<file path="src/rtl/clock_divider_if.sv">
// Control/status bundle for clock_divider: run enable in, divided clock and wrap pulse out.
interface clock_divider_if;
  logic en;
  logic clk_out;
  logic tick;

  // The consumer drives en; the divider answers with clk_out and tick.
  modport master (output en, input clk_out, input tick);
  modport slave  (input en, output clk_out, output tick);
endinterface

</file>
<file path="src/rtl/clock_divider.sv">
// Divides clk by F into a registered square wave (low phase gets the odd cycle)
// plus a one-cycle tick at every period boundary.
module clock_divider #(
    parameter int unsigned F = 120000,
    localparam int unsigned CW = $clog2(F)
) (
    input  logic            clk,
    input  logic            reset,
    clock_divider_if.slave  bus,
    output logic [CW-1:0]   count
);

    if (F < 2) begin : g_bad_ratio
        $error("clock_divider: F must be at least 2");
    end

    localparam logic [CW-1:0] LAST    = CW'(F - 1);
    localparam logic [CW-1:0] LOW_LEN = CW'(F - F / 2);

    logic [CW-1:0] next_count;

    // Explicit wrap at F-1; the counter is never allowed to overflow naturally.
    always_comb begin
        next_count = count + CW'(1);
        if (count == LAST) begin
            next_count = '0;
        end
    end

    always_ff @(posedge clk or negedge reset) begin
        if (!reset) begin
            count       <= '0;
            bus.clk_out <= 1'b0;
            bus.tick    <= 1'b0;
        end else if (!bus.en) begin
            count       <= '0;
            bus.clk_out <= 1'b0;
            bus.tick    <= 1'b0;
        end else begin
            count       <= next_count;
            bus.clk_out <= (next_count >= LOW_LEN);
            bus.tick    <= (next_count == '0);
        end
    end

endmodule

</file>
<file path="src/flat_wrapper.sv">
// flat-port wrapper written by rule: the top's interface ports become plain ports
module clock_divider_flat 
#(
    parameter int unsigned F = 120000,
    localparam int unsigned CW = $clog2(F)
)
  (clk, reset, count, bus_en, bus_clk_out, bus_tick);
  clock_divider_if bus_i ();
  input  logic clk;
  input  logic reset;
  output logic [CW-1:0] count;
  input wire logic [$bits(bus_i.en)-1:0] bus_en;
  output wire logic [$bits(bus_i.clk_out)-1:0] bus_clk_out;
  output wire logic [$bits(bus_i.tick)-1:0] bus_tick;
  assign bus_i.en = bus_en;
  assign bus_clk_out = bus_i.clk_out;
  assign bus_tick = bus_i.tick;
  clock_divider #(.F(F)) u_core (.clk(clk), .reset(reset), .bus(bus_i), .count(count));
endmodule
</file>
<file path="config.mk">
export PLATFORM = asap7
export DESIGN_NAME = clock_divider_flat
export DESIGN_NICKNAME = d
export VERILOG_FILES = /design/src/rtl/clock_divider_if.sv /design/src/rtl/clock_divider.sv /design/src/flat_wrapper.sv
export SDC_FILE = /design/constraint.sdc
export NUM_CORES = 1
export LEC_CHECK = 0
export BUFFER_PORTS_ARGS = -buffer_cell BUFx4_ASAP7_75t_R
export CORE_MARGIN = 1
export CORE_UTILIZATION = 45
export CORNER = TC
export DETAILED_ROUTE_END_ITERATION = 8
export HOLD_SLACK_MARGIN = 10.0
export PLACE_DENSITY = 0.74
export SETUP_SLACK_MARGIN = 5.0
export SLEW_MARGIN = 40
export SYNTH_ARGS = -nofsm -noshare
export SYNTH_HDL_FRONTEND = slang
export SYNTH_SLANG_ARGS = --single-unit
</file>
<file path="constraint.sdc">
# times in ps, capacitances in fF
create_clock -name clk -period 635 [get_ports clk]
set_input_delay 95.25 -clock clk [delete_from_list [all_inputs] [get_ports clk]]
set_output_delay 95.25 -clock clk [all_outputs]
set_load 2 [all_outputs]
</file>
=== Word-level counts from Yosys, hierarchy flattened ===
Cells that the tools add are included.

* Register bits: 19
* Bits in latches: 0
* RAM bits: 0
* Bits in read-only memories: 0
* Output and inout port bits: 19
* Logic and storage cells: 11
* Memories kept: 0

* Add/sub/neg operators: 1
* Multipliers: 0
* Div/mod/pow operators: 0
* $lt $le $gt $ge: 1
* Equality and inequality tests: 1
* Shift operators: 0
* Mux-type cells: 4
* Bitwise gates (word level): 0
* Reduce and logical (&&, ||, !) cells: 1

{| class="wikitable"
|+ Operators with widths
! operator !! count
|-
| 17-bit two-way mux || 2
|-
| 17-bit by 1-bit adder with 17-bit output, second input constant || 1
|-
| 17-bit equality test, second input constant || 1
|-
| 17-bit by 16-bit greater-or-equal comparator with 1-bit output, second input constant || 1
|-
| 17-bit logical NOT || 1
|-
| 1-bit two-way mux || 2
|}

=== Logic depth before layout (Yosys ltp) ===
Gate-level depths: netlist of the first run.

* Depth after elaboration: 4
* Mapped depth: 7
* Depth with buffers taken out: 6

=== Least setup slack after synthesis of the first run ===
No wires, ideal clock.

* Path kind: register to register
* From: register u_core.count[0]
* To: register u_core.bus.tick (netlist name)
* Arrival: 306.7 ps
* Data required time: 613.0 ps
* Path slack: 306.3 ps
* Stages on the path, launching flop included: 8
* Period minus slack after synthesis: 328.7 ps
* Cell sequence: DFFASRHQNx1 -> OR4x1 -> BUFx6f -> OR3x1 -> OR4x1 -> XNOR2x1 -> OAI21x1 -> AND5x2

* Cells in the longest elaborated chain, start to end: 4
* Elaborated cells between the ends (all ways): 5
* Classes of those cells: add/sub (1); eq/ne (1); mux (2); reduce/logical (1)

{| class="wikitable"
|+ RTL lines
! what !! RTL line !! text
|-
| start, declared || clock_divider.sv:10 || <nowiki>output logic [CW-1:0] count</nowiki>
|-
| start signal, assigned || clock_divider.sv:40 || <nowiki>count <= next_count;</nowiki>
|-
| 17-bit by 1-bit adder with 17-bit output / 17-bit equality test (equally long branches) || clock_divider.sv:24, clock_divider.sv:25 ||
|-
| 17-bit two-way mux * || clock_divider.sv:25 || <nowiki>if (count == LAST) begin</nowiki>
|-
| 17-bit logical NOT * || clock_divider.sv:42 || <nowiki>bus.tick <= (next_count == '0);</nowiki>
|-
| 1-bit two-way mux * || clock_divider.sv:35 || <nowiki>end else if (!bus.en) begin</nowiki>
|}

Every way passes the cells marked *; elsewhere a longest branch is shown, timed or not.

=== Final worst setup path of the first run ===
* From: register u_core.count[0]
* To: register u_core.bus.tick (netlist name)

* Cells in the longest elaborated chain, start to end: 4
* Elaborated cells between the ends (all ways): 5
* Classes of those cells: add/sub (1); eq/ne (1); mux (2); reduce/logical (1)

{| class="wikitable"
|+ RTL lines
! what !! RTL line
|-
| 17-bit by 1-bit adder with 17-bit output / 17-bit equality test (equally long branches) || clock_divider.sv:24, clock_divider.sv:25
|-
| 17-bit two-way mux * || clock_divider.sv:25
|-
| 17-bit logical NOT * || clock_divider.sv:42
|-
| 1-bit two-way mux * || clock_divider.sv:35
|}

Marked as above.

==> metrics, run 1 <==
status finished, final reports clean; R2R cell count 6; worst hold path type in2async; clock sink count 19; synthesis-to-finish area growth 25.0%; Ys Warns 1; clk_skew 3.63 ps; post-CTS setup buffer count 0; slowest CP cell OR4x1; DRC Markers 0; num rows 22; io pins 22; DRT iter0 DRCs 34; Final Max Tran Viols 0; vias in the first global route about 1.2k; P per Cell Area 2020 nW/µm²; Post-CTS Hold Buffers 0; Final WS setup 236 ps; Pint 0.0286 mW; first-pass GRT wire length 526 µm; most frequent cell after synthesis INVx1; Tcrit/Tclk final 0.629; Root Buffer BUFx2; Final ANT Viol Nets 0; # resized after CTS 0; worst reg2reg startpoint u_core.count[0]$_DFF_PN0_; flops & latches, synth 19; Initial Util 0.468; Worst-path clk slew 31 ps; share of cells above drive strength 1 0.346; Clock Tree Buf Depth 2; routed vias 1230; synth cell count leaders INVx1 (22), DFFASRHQNx1 (19), AND2x2 (16); htree depth 1; die area 65.8 µm²; worst endpoint data arrival time 428 ps; Vias/cell ~6; synth unique cells 26; delay-heaviest family, CP simple AND/OR/NAND/NOR gates; Final Setup Violations 0; Slew @ Worst Pin 105 ps; Worst EP required 664 ps; RSZ-0062 raised after global routing no; fraction of synthesis flops using an asynchronous set or reset pin 1.00; final net count about 170; minimum clock period 399 ps; Max-Cap Viols 0; Logic pwr share 0.116; PortBufs 21; Critical Path Stages 6; cell mode on critical path OR4x1; Place WS 243 ps; Mapped Area 16.8 µm²; Synth top area share 0.428; Max transition margin 0.673; worst-path fanout max 13; setup slack, reg-to-reg around 240 ps; DRT Pass-1 Iters 2; Final HPWL DP between 200 and 300 µm; syn_area_per_cell about 0.14 µm²; Total GRT Usage 0.0609; Setup TNS Final 0 ps; sw power around 0.014 mW; die width ~8.1 µm; GRT Residual Overflow 0; sequential share of the synthesized area 0.428; Worst Path Buf+Inv 0; VDD IR max roughly 0.00076 V; prevailing post-synth register cell DFFASRHQNx1; largest net degree at the start of global routing 20; WL final 317 µm; DR WL/cell 1.54 µm; number of CTS-inserted buffers 3; n_diodes 0; crit end category register; Switching Fraction 0.328; Chip Height around 8.1 µm; fmax 2500 MHz; GPL Wtd Cong 0.494; crit-path max cell delay 82 ps; final core utilization 0.586; worst skew pair latency 45 ps; part of the power in registers 0.487; top cells by area, synth DFFASRHQNx1 (43%), AND2x2 (8.3%), INVx1 (5.7%); leakage power 18.1 nW; core area 35.9 µm²; Startpoint Class register; Setup Crit Path Kind reg2reg; clock group share of total power 0.397; FF-to-FF End u_core.bus.tick$_DFF_PN0_; Syn Inst Count 122; final hold violation count 0; Critical Path, Cell by Cell OR4x1 > OR2x2 > OR4x1 > AND2x2 > AOI211x1 > AND5x2; largest area contributor in the netlist DFFASRHQNx1; TritonCTS clock tree done
[power by group through the flow]
stage               sequential, mW  clock (mW)  combinational, mW
floorplan                   0.0213           0            0.00289
global placement            0.0214           0            0.00492
detailed placement          0.0214           0            0.00494
CTS                         0.0207      0.0172            0.00496
global route                0.0207      0.0185            0.00524
finish                      0.0207      0.0169            0.00496
[through the flow]
stage	hold slack (ps)	total power [mW]	area, µm²	cells
after detailed placement	76.3	0.0264	20.7	202
after global routing	47.4	0.0445	21.0	206
final	49.3	0.0426	21.0	206
after floorplan	71.5	0.0242	17.6	140
after global placement	74.1	0.0263	20.7	202
after CTS	49.1	0.0429	21.0	206
[placed cells by master (no fill, tap or decap)]
cell type / count
AO21x1: 3
OR2x2: 3
NAND2x1: 1
NOR3x1: 1
NOR2x1: 2
INVx1: 22
AO32x1: 1
OAI21x1: 4
AOI211x1: 1
BUFx2: 4
OR4x1: 8
TIEHIx1: 19
OR3x1: 9
AND3x1: 7
OA21x2: 5
XNOR2x2: 5
AND2x2: 16
AND5x2: 1
XNOR2x1: 3
AOI21x1: 1
OR5x1: 3
BUFx4: 21
XOR2x2: 1
DFFASRHQNx1: 19
AO221x1: 1
AND4x1: 1
[metal layers]
layer / wire (µm) / global-route usage / vias to the layer above
M7: 0 / 0 / -
M3: 161 / 0.127 / 75
M6: 0 / 0 / 0
M1: - / - / 463
M2: 121 / 0.134 / 672
M5: 11 / 0.0216 / 0
M4: 22 / 0.0144 / 20
[area by class of cell]
class,instances,area (µm²)
inverters,22,0.962
well taps,44,1.28
tie cells,19,0.831
flip-flops and latches,19,7.20
clock buffers,4,0.292
multi-input cells,77,8.33
repair buffers,21,2.14
fillers,184,14.9
[logic make-up (layout without fill, tap and decap cells)]
family,after synthesis,count (layout),synth area share
AOI/OAI and AO/OA,16,16,0.107
xor gates and xnor gates,9,9,0.0884
buffers and inverters,25,47,0.0745
DFF,19,19,0.428
other,1,19,0.00260
and+or+nand+nor,52,52,0.300
[worst max-delay path by stage]
stage	to	from
global route	u_core.bus.tick$_DFF_PN0_	u_core.count[0]$_DFF_PN0_
CTS	u_core.bus.tick$_DFF_PN0_	u_core.count[0]$_DFF_PN0_
floorplan	u_core.bus.tick$_DFF_PN0_	u_core.count[0]$_DFF_PN0_
global placement	u_core.bus.tick$_DFF_PN0_	u_core.count[0]$_DFF_PN0_
detailed placement	u_core.bus.tick$_DFF_PN0_	u_core.count[0]$_DFF_PN0_
finish	u_core.bus.tick$_DFF_PN0_	u_core.count[0]$_DFF_PN0_
[worst register-to-register path, stage by stage, from the launching register on]
cell,delay (ps)
DFFASRHQNx1,80
OR4x1,82
OR2x2,45
OR4x1,72
AND2x2,44
AOI211x1,17
AND5x2,43
[flip-flops by register name, summed over array words and instances, names as in the netlist]
signal and flops:
u_core.count 17, u_core.bus.clk_out 1, u_core.bus.tick 1
(Power assumes the default switching activity.)
==> run 2: changes to the inputs <==
ABC_AREA = 1   (was unset)
PLACE_DENSITY = 0.75   (was 0.74)
clock period = 340 ps   (was 635 ps; I/O delays follow)
==> metrics, run 2 <==
commonest non-fill, non-tap cell in the layout NOR2x1; Vias/cell 5.42 (-9.2%); die area 79.3 µm² (+20%); synthesis-to-finish area growth 21.4%; Root Buffer BUFx2; Worst-path clk slew 33 ps (+2 ps); Switching Fraction 0.346 (+0.0183); fmax 3180 MHz (+27%); final net count 214 (+29%); largest net degree at the start of global routing 20 (unchanged); flip-flop and latch area 7.20 µm² (unchanged); M4 Resource Use GR 0.0126 (-0.00177); DRC Markers 0 (unchanged); Logic pwr share 0.113 (-0.003); flops & latches, synth 19 (unchanged); P per Cell Area 3070 nW/µm² (+52%); clock group share of total power 0.406 (+0.009); vias in the first global route 1375 (+16%); Chip Height 8.91 µm (+9.7%); Final Max Tran Viols 0 (unchanged); highest-count cells in the layout ignoring fill and taps NOR2x1 (30), INVx1 (22), NAND2x1 (21), BUFx4 (21); WL final 390 µm (+23%); num rows 25 (+14%); Max transition margin 0.724 (+0.0509); Final HPWL DP 322 µm (+26%); FILL cells 270 (+47%); Initial Util 0.464 (-0.00470); first-pass GRT wire length 637 µm (+21%); M3 usage 0.124 (-0.00326); synth unique cells 24 (-7.7%); RSZ-0062 raised after global routing no; share of cells above drive strength 1 0.295 (-0.0504); die width 8.91 µm (+9.7%); Setup Crit Path Kind reg2reg; Final ANT Viol Nets 0 (unchanged); core area 46.3 µm² (+29%); Total GRT Usage 0.0646 (+0.00367); VDD IR max 0.000918 V (+20%); Tcrit/Tclk final 0.925 (+0.296); most frequent cell after synthesis NOR2x1; syn_area_per_cell 0.129 µm² (-6.8%); n_diodes 0 (unchanged); worst skew pair latency 47 ps (about the same); Startpoint Class register; Ys Warns 1 (unchanged); gr busiest metal M2; DRT Pass-1 Iters 2 (unchanged); clock sink count 19 (unchanged); part of the power in registers 0.482 (-0.005); DR WL/cell 1.50 µm (-2.5%); Largest register FFs 17 (unchanged); DRT iter0 DRCs 17 (-50%); sequential share of the synthesized area 0.336 (-0.0925); Final Setup Violations 0 (unchanged); biggest regs u_core.count: 17 flops, u_core.bus.clk_out: 1 flops, u_core.bus.tick: 1 flops; PortBufs 21 (unchanged); GPL Wtd Cong 0.513 (+3.9%); worst hold path type in2async; Setup TNS Final 0 ps (unchanged); GRT Residual Overflow 0 (unchanged); multi-input logic area 12.5 µm² (+51%); routed vias 1410 (+15%); worst endpoint data arrival time 345 ps (-84 ps); htree depth 1 (unchanged); crit end category register; register name with the most flops u_core.count; synth cell count leaders NOR2x1 (30), INVx1 (22), NAND2x1 (21); TritonCTS clock tree done; fraction of synthesis flops using an asynchronous set or reset pin 1.00 (unchanged); Max-Cap Viols 0 (unchanged); worst-path fanout max 7 (-6); # resized after CTS 0 (unchanged); Syn Inst Count 167 (+37%); Slew @ Worst Pin 88.3 ps (-16.3 ps); number of CTS-inserted buffers 3 (unchanged); top cells by area, synth DFFASRHQNx1 (34%), NOR2x1 (12%), NAND2x1 (8.6%); clk_skew 4.16 ps (+0.528 ps); prevailing post-synth register cell DFFASRHQNx1; sw power 0.0277 mW (+99%); Synth top area share 0.336 (-0.0925); status finished, final reports clean; final hold violation count 0 (unchanged); io pins 22 (unchanged); Mapped Area 21.5 µm² (+28%); Worst EP required 370 ps (-294 ps); minimum clock period 314 ps (-85.0 ps); Power Total 0.0801 mW (+88%); routing usage on M2 0.151 (+0.0165); largest area contributor in the netlist DFFASRHQNx1; Clock Tree Buf Depth 2 (unchanged); Pint 0.0523 mW (+83%); leakage power 21.1 nW (+17%)
-- run 2: metal layers --
metal	wire length, µm	vias to the layer above
M1	-	571
M2	163	755
M3	184	65
M4	24	19
M5	18	0
M6	0	0
M7	0	-
-- run 2: cell families (layout without fill, tap and decap cells) --
family                    after synthesis  after routing  synth area share
xor gates and xnor gates                6              6            0.0455
DFF                                    19             19             0.336
other                                   1             19           0.00204
buffers and inverters                  31             56            0.0781
AOI/OAI and AO/OA                      19             19            0.0978
and+or+nand+nor                        91             91             0.441
-- run 2: path summary, 6_finish.rpt --
check	start	slack (ps)	cells past startpoint	endpoint
setup / recovery	u_core.count[0]$_DFF_PN0_	26	8	u_core.bus.tick$_DFF_PN0_
hold / removal	reset	19	2	u_core.count[13]$_DFF_PN0_
setup reg to reg	u_core.count[0]$_DFF_PN0_	26	8	u_core.bus.tick$_DFF_PN0_
hold reg to reg	u_core.count[1]$_DFF_PN0_	82	2	u_core.count[1]$_DFF_PN0_
max in group asynchronous	reset	300	2	u_core.count[11]$_DFF_PN0_
min in group clk	bus_en	33	2	u_core.count[3]$_DFF_PN0_
-- run 2: layout make-up --
class	instances	area share
tie	19	0.0319
inverter	28	0.0515
tap	50	0.0560
clock buffer	4	0.0112
multi-input combinational	116	0.481
timing repair buffer	24	0.0918
sequential	19	0.276
-- run 2: stage by stage --
stage,util,area (µm²),worst slack (ps),hold slack (ps),cells
after global placement,0.555,25.7,35.8,60.5,255
after floorplan,-,22.2,52.6,29.8,185
final,0.563,26.1,25.6,19.1,260
after global routing,0.563,26.1,17.9,17.2,260
after CTS,0.563,26.1,28.8,19.3,260
after detailed placement,0.555,25.7,34.3,60.7,255
-- run 2: critical path, cell delays in order, from the launching register on --
cell and delay (ps):
DFFASRHQNx1 81, NOR2x2 33, NAND2x2 29, NOR2x2 26
NAND2x2 22, XOR2x1 36, NOR2x2 20, OR3x1 37
NOR2x2 12
-- run 2: power groups by stage --
stage          combinational [mW]  sequential (mW)  clock [mW]
2_1_floorplan             0.00532           0.0398           0
3_3_place_gp              0.00879           0.0399           0
3_5_place_dp              0.00880           0.0399           0
4_1_cts                   0.00901           0.0386      0.0327
5_1_grt                   0.00960           0.0386      0.0350
6_report                  0.00902           0.0386      0.0325
-- run 2: what timing repair did --
item,CTS,global route
endpoints found under the hold margin,19,0
setup buffers,0,0
hold buffers,1,0
endpoints found under the setup margin,0,0
==> run 3: changes to the inputs <==
ABC_AREA = unset   (was 1)
PLACE_DENSITY = 0.76   (was 0.75)
==> metrics, run 3 (same netlist as run 1, synthesis figures left out) <==
dpl cells 211 (-17%); vias in the first global route 1239 (-9.9%); TritonCTS clock tree done; worst hold path type in2async; DRC Markers 0 (unchanged); WL final 329 µm (-16%); Root Buffer BUFx2; core area 35.9 µm² (-22%); VDD IR max 0.00147 V (+60%); final net count 177 (-17%); Max transition margin 0.837 (+0.113); Final Max Tran Viols 0 (unchanged); Worst Path Buf+Inv 0 (unchanged); Largest register FFs 17 (unchanged); worst reg2reg startpoint u_core.count[6]$_DFF_PN0_; Chip Height 8.11 µm (-8.9%); die area 65.8 µm² (-17%); largest net degree at the start of global routing 20 (unchanged); setup slack, reg-to-reg 9 ps (-17 ps); Clock Tree Buf Depth 2 (unchanged); Final Setup Violations 0 (unchanged); commonest non-fill, non-tap cell in the layout INVx1; io pins 22 (unchanged); Setup TNS Final 0 ps (unchanged); R2R cell count 6 (-2); fmax 3020 MHz (-5.1%); Total GRT Usage 0.0652 (+0.000648); n_diodes 0 (unchanged); Tcrit/Tclk final 0.974 (+0.0498); register name with the most flops u_core.count; Final ANT Viol Nets 0 (unchanged); clock sink count 19 (unchanged); hold_ws 19.8 ps (+0.691 ps); Slew @ Worst Pin 52.1 ps (-36.2 ps); RSZ-0062 raised after global routing no; Worst-path clk slew 32 ps (about the same); Max-Cap Viols 0 (unchanged); share of cells above drive strength 1 0.393 (+0.0978); slowest CP cell DFFASRHQNx1; num rows 22 (-12%); DR WL/cell 1.52 µm (+1.1%); Non-Filler Instances 217 (-17%); status finished, final reports clean; number of CTS-inserted buffers 3 (unchanged); Startpoint Class register; routing usage on M2 0.143 (-0.00768); minimum clock period 331 ps (+16.9 ps); delay-heaviest family, CP simple AND/OR/NAND/NOR gates; clk_skew 4.33 ps (+0.175 ps); M3 usage 0.133 (+0.00953); FF-to-FF End u_core.bus.tick$_DFF_PN0_; DRT Pass-1 Iters 2 (unchanged); gr busiest metal M2; leakage power 20.1 nW (-4.6%); worst endpoint data arrival time 363 ps (+19 ps); GPL Wtd Cong 0.511 (-0.51%); Worst EP required 372 ps (+2 ps); final hold violation count 0 (unchanged); synthesis-to-finish area growth 30.8%; M4 Resource Use GR 0.0181 (+0.00551); routed vias 1307 (-7.3%); Final HPWL DP 264 µm (-18%); Setup Crit Path Kind reg2reg; crit end category register; DRT iter0 DRCs 15 (-2); htree depth 1 (unchanged); worst skew pair latency 45 ps (about the same); first-pass GRT wire length 558 µm (-12%); PortBufs 21 (unchanged); Initial Util 0.468 (+0.00470); biggest regs u_core.count: 17 flops, u_core.bus.clk_out: 1 flops, u_core.bus.tick: 1 flops; GRT Residual Overflow 0 (unchanged); crit-path max cell delay 82 ps (about the same); Critical Path, Cell by Cell OR5x1 > OR3x1 > OR4x1 > XNOR2x1 > OAI21x1 > AND5x2; Vias/cell 6.02 (+11%); P per Cell Area 3660 nW/µm² (+19%); die width 8.11 µm (-8.9%); highest-count cells in the layout ignoring fill and taps INVx1 (22), BUFx4 (21), DFFASRHQNx1 (19), TIEHIx1 (19), AND2x2 (16); worst-path fanout max 6 (-1)
## run 3: changes by cell type in the layout (fill, tap and decap cells not counted), moves of 8 or more
cell / change
OR3x1: +8
NAND2x1: -20
NOR2x1: -28
NOR2x2: -10
AOI21x1: -10
AND2x2: +8
BUFx3: +8
## run 3: per-layer routing
| metal | up-vias | wire length (µm) |
|---|---|---|
| M1 | 486 | - |
| M2 | 710 | 119 |
| M3 | 89 | 160 |
| M4 | 22 | 31 |
| M5 | 0 | 17 |
| M6 | 0 | 0 |
| M7 | - | 0 |
## run 3: power by group
part / total, mW / internal, mW / switching (mW)
clock: 0.0314 / 0.0120 / 0.0194
sequential: 0.0382 / 0.0376 / 0.000505
combinational: 0.0110 / 0.00465 / 0.00630
total: 0.0805 / 0.0543 / 0.0262
## run 3: what timing repair did
action                                  in CTS  in global routing
endpoints found under the setup margin       1                  1
gates resized for setup                      1                  0
setup buffers                                0                  1
endpoints found under the hold margin       19                  0
hold buffers                                 1                  0
pin swaps                                    0                  1
## run 3: final cells by class
class / count / area (µm²)
Inverter: 22 / 0.962
Sequential cell: 19 / 7.20
Clock buffer: 4 / 0.292
Tie cell: 19 / 0.831
Timing Repair Buffer: 32 / 3.09
Tap cell: 44 / 1.28
Multi-Input combinational cell: 77 / 8.34
Fill cell: 205 / 13.9
## run 3: worst max-delay path by stage
stage / start / end / cells after the start
4_1_cts: u_core.count[2]$_DFF_PN0_ / u_core.bus.tick$_DFF_PN0_ / 6
3_5_place_dp: u_core.count[2]$_DFF_PN0_ / u_core.bus.tick$_DFF_PN0_ / 6
2_1_floorplan: u_core.count[0]$_DFF_PN0_ / u_core.bus.tick$_DFF_PN0_ / 7
6_report: u_core.count[6]$_DFF_PN0_ / u_core.bus.tick$_DFF_PN0_ / 6
5_1_grt: u_core.count[6]$_DFF_PN0_ / u_core.bus.tick$_DFF_PN0_ / 6
3_3_place_gp: u_core.count[2]$_DFF_PN0_ / u_core.bus.tick$_DFF_PN0_ / 6
## run 3: through the flow
stage | power (mW) | instance area [µm²] | util | setup slack (ps)
6_report | 0.0805 | 22.0 | 0.612 | 8.69
5_1_grt | 0.0838 | 22.0 | 0.612 | 5.25
4_1_cts | 0.0808 | 21.9 | 0.610 | 10.8
3_5_place_dp | 0.0502 | 21.5 | 0.599 | 5.94
3_3_place_gp | 0.0500 | 21.5 | 0.599 | 13.4
2_1_floorplan | 0.0453 | 17.6 | - | 11.3
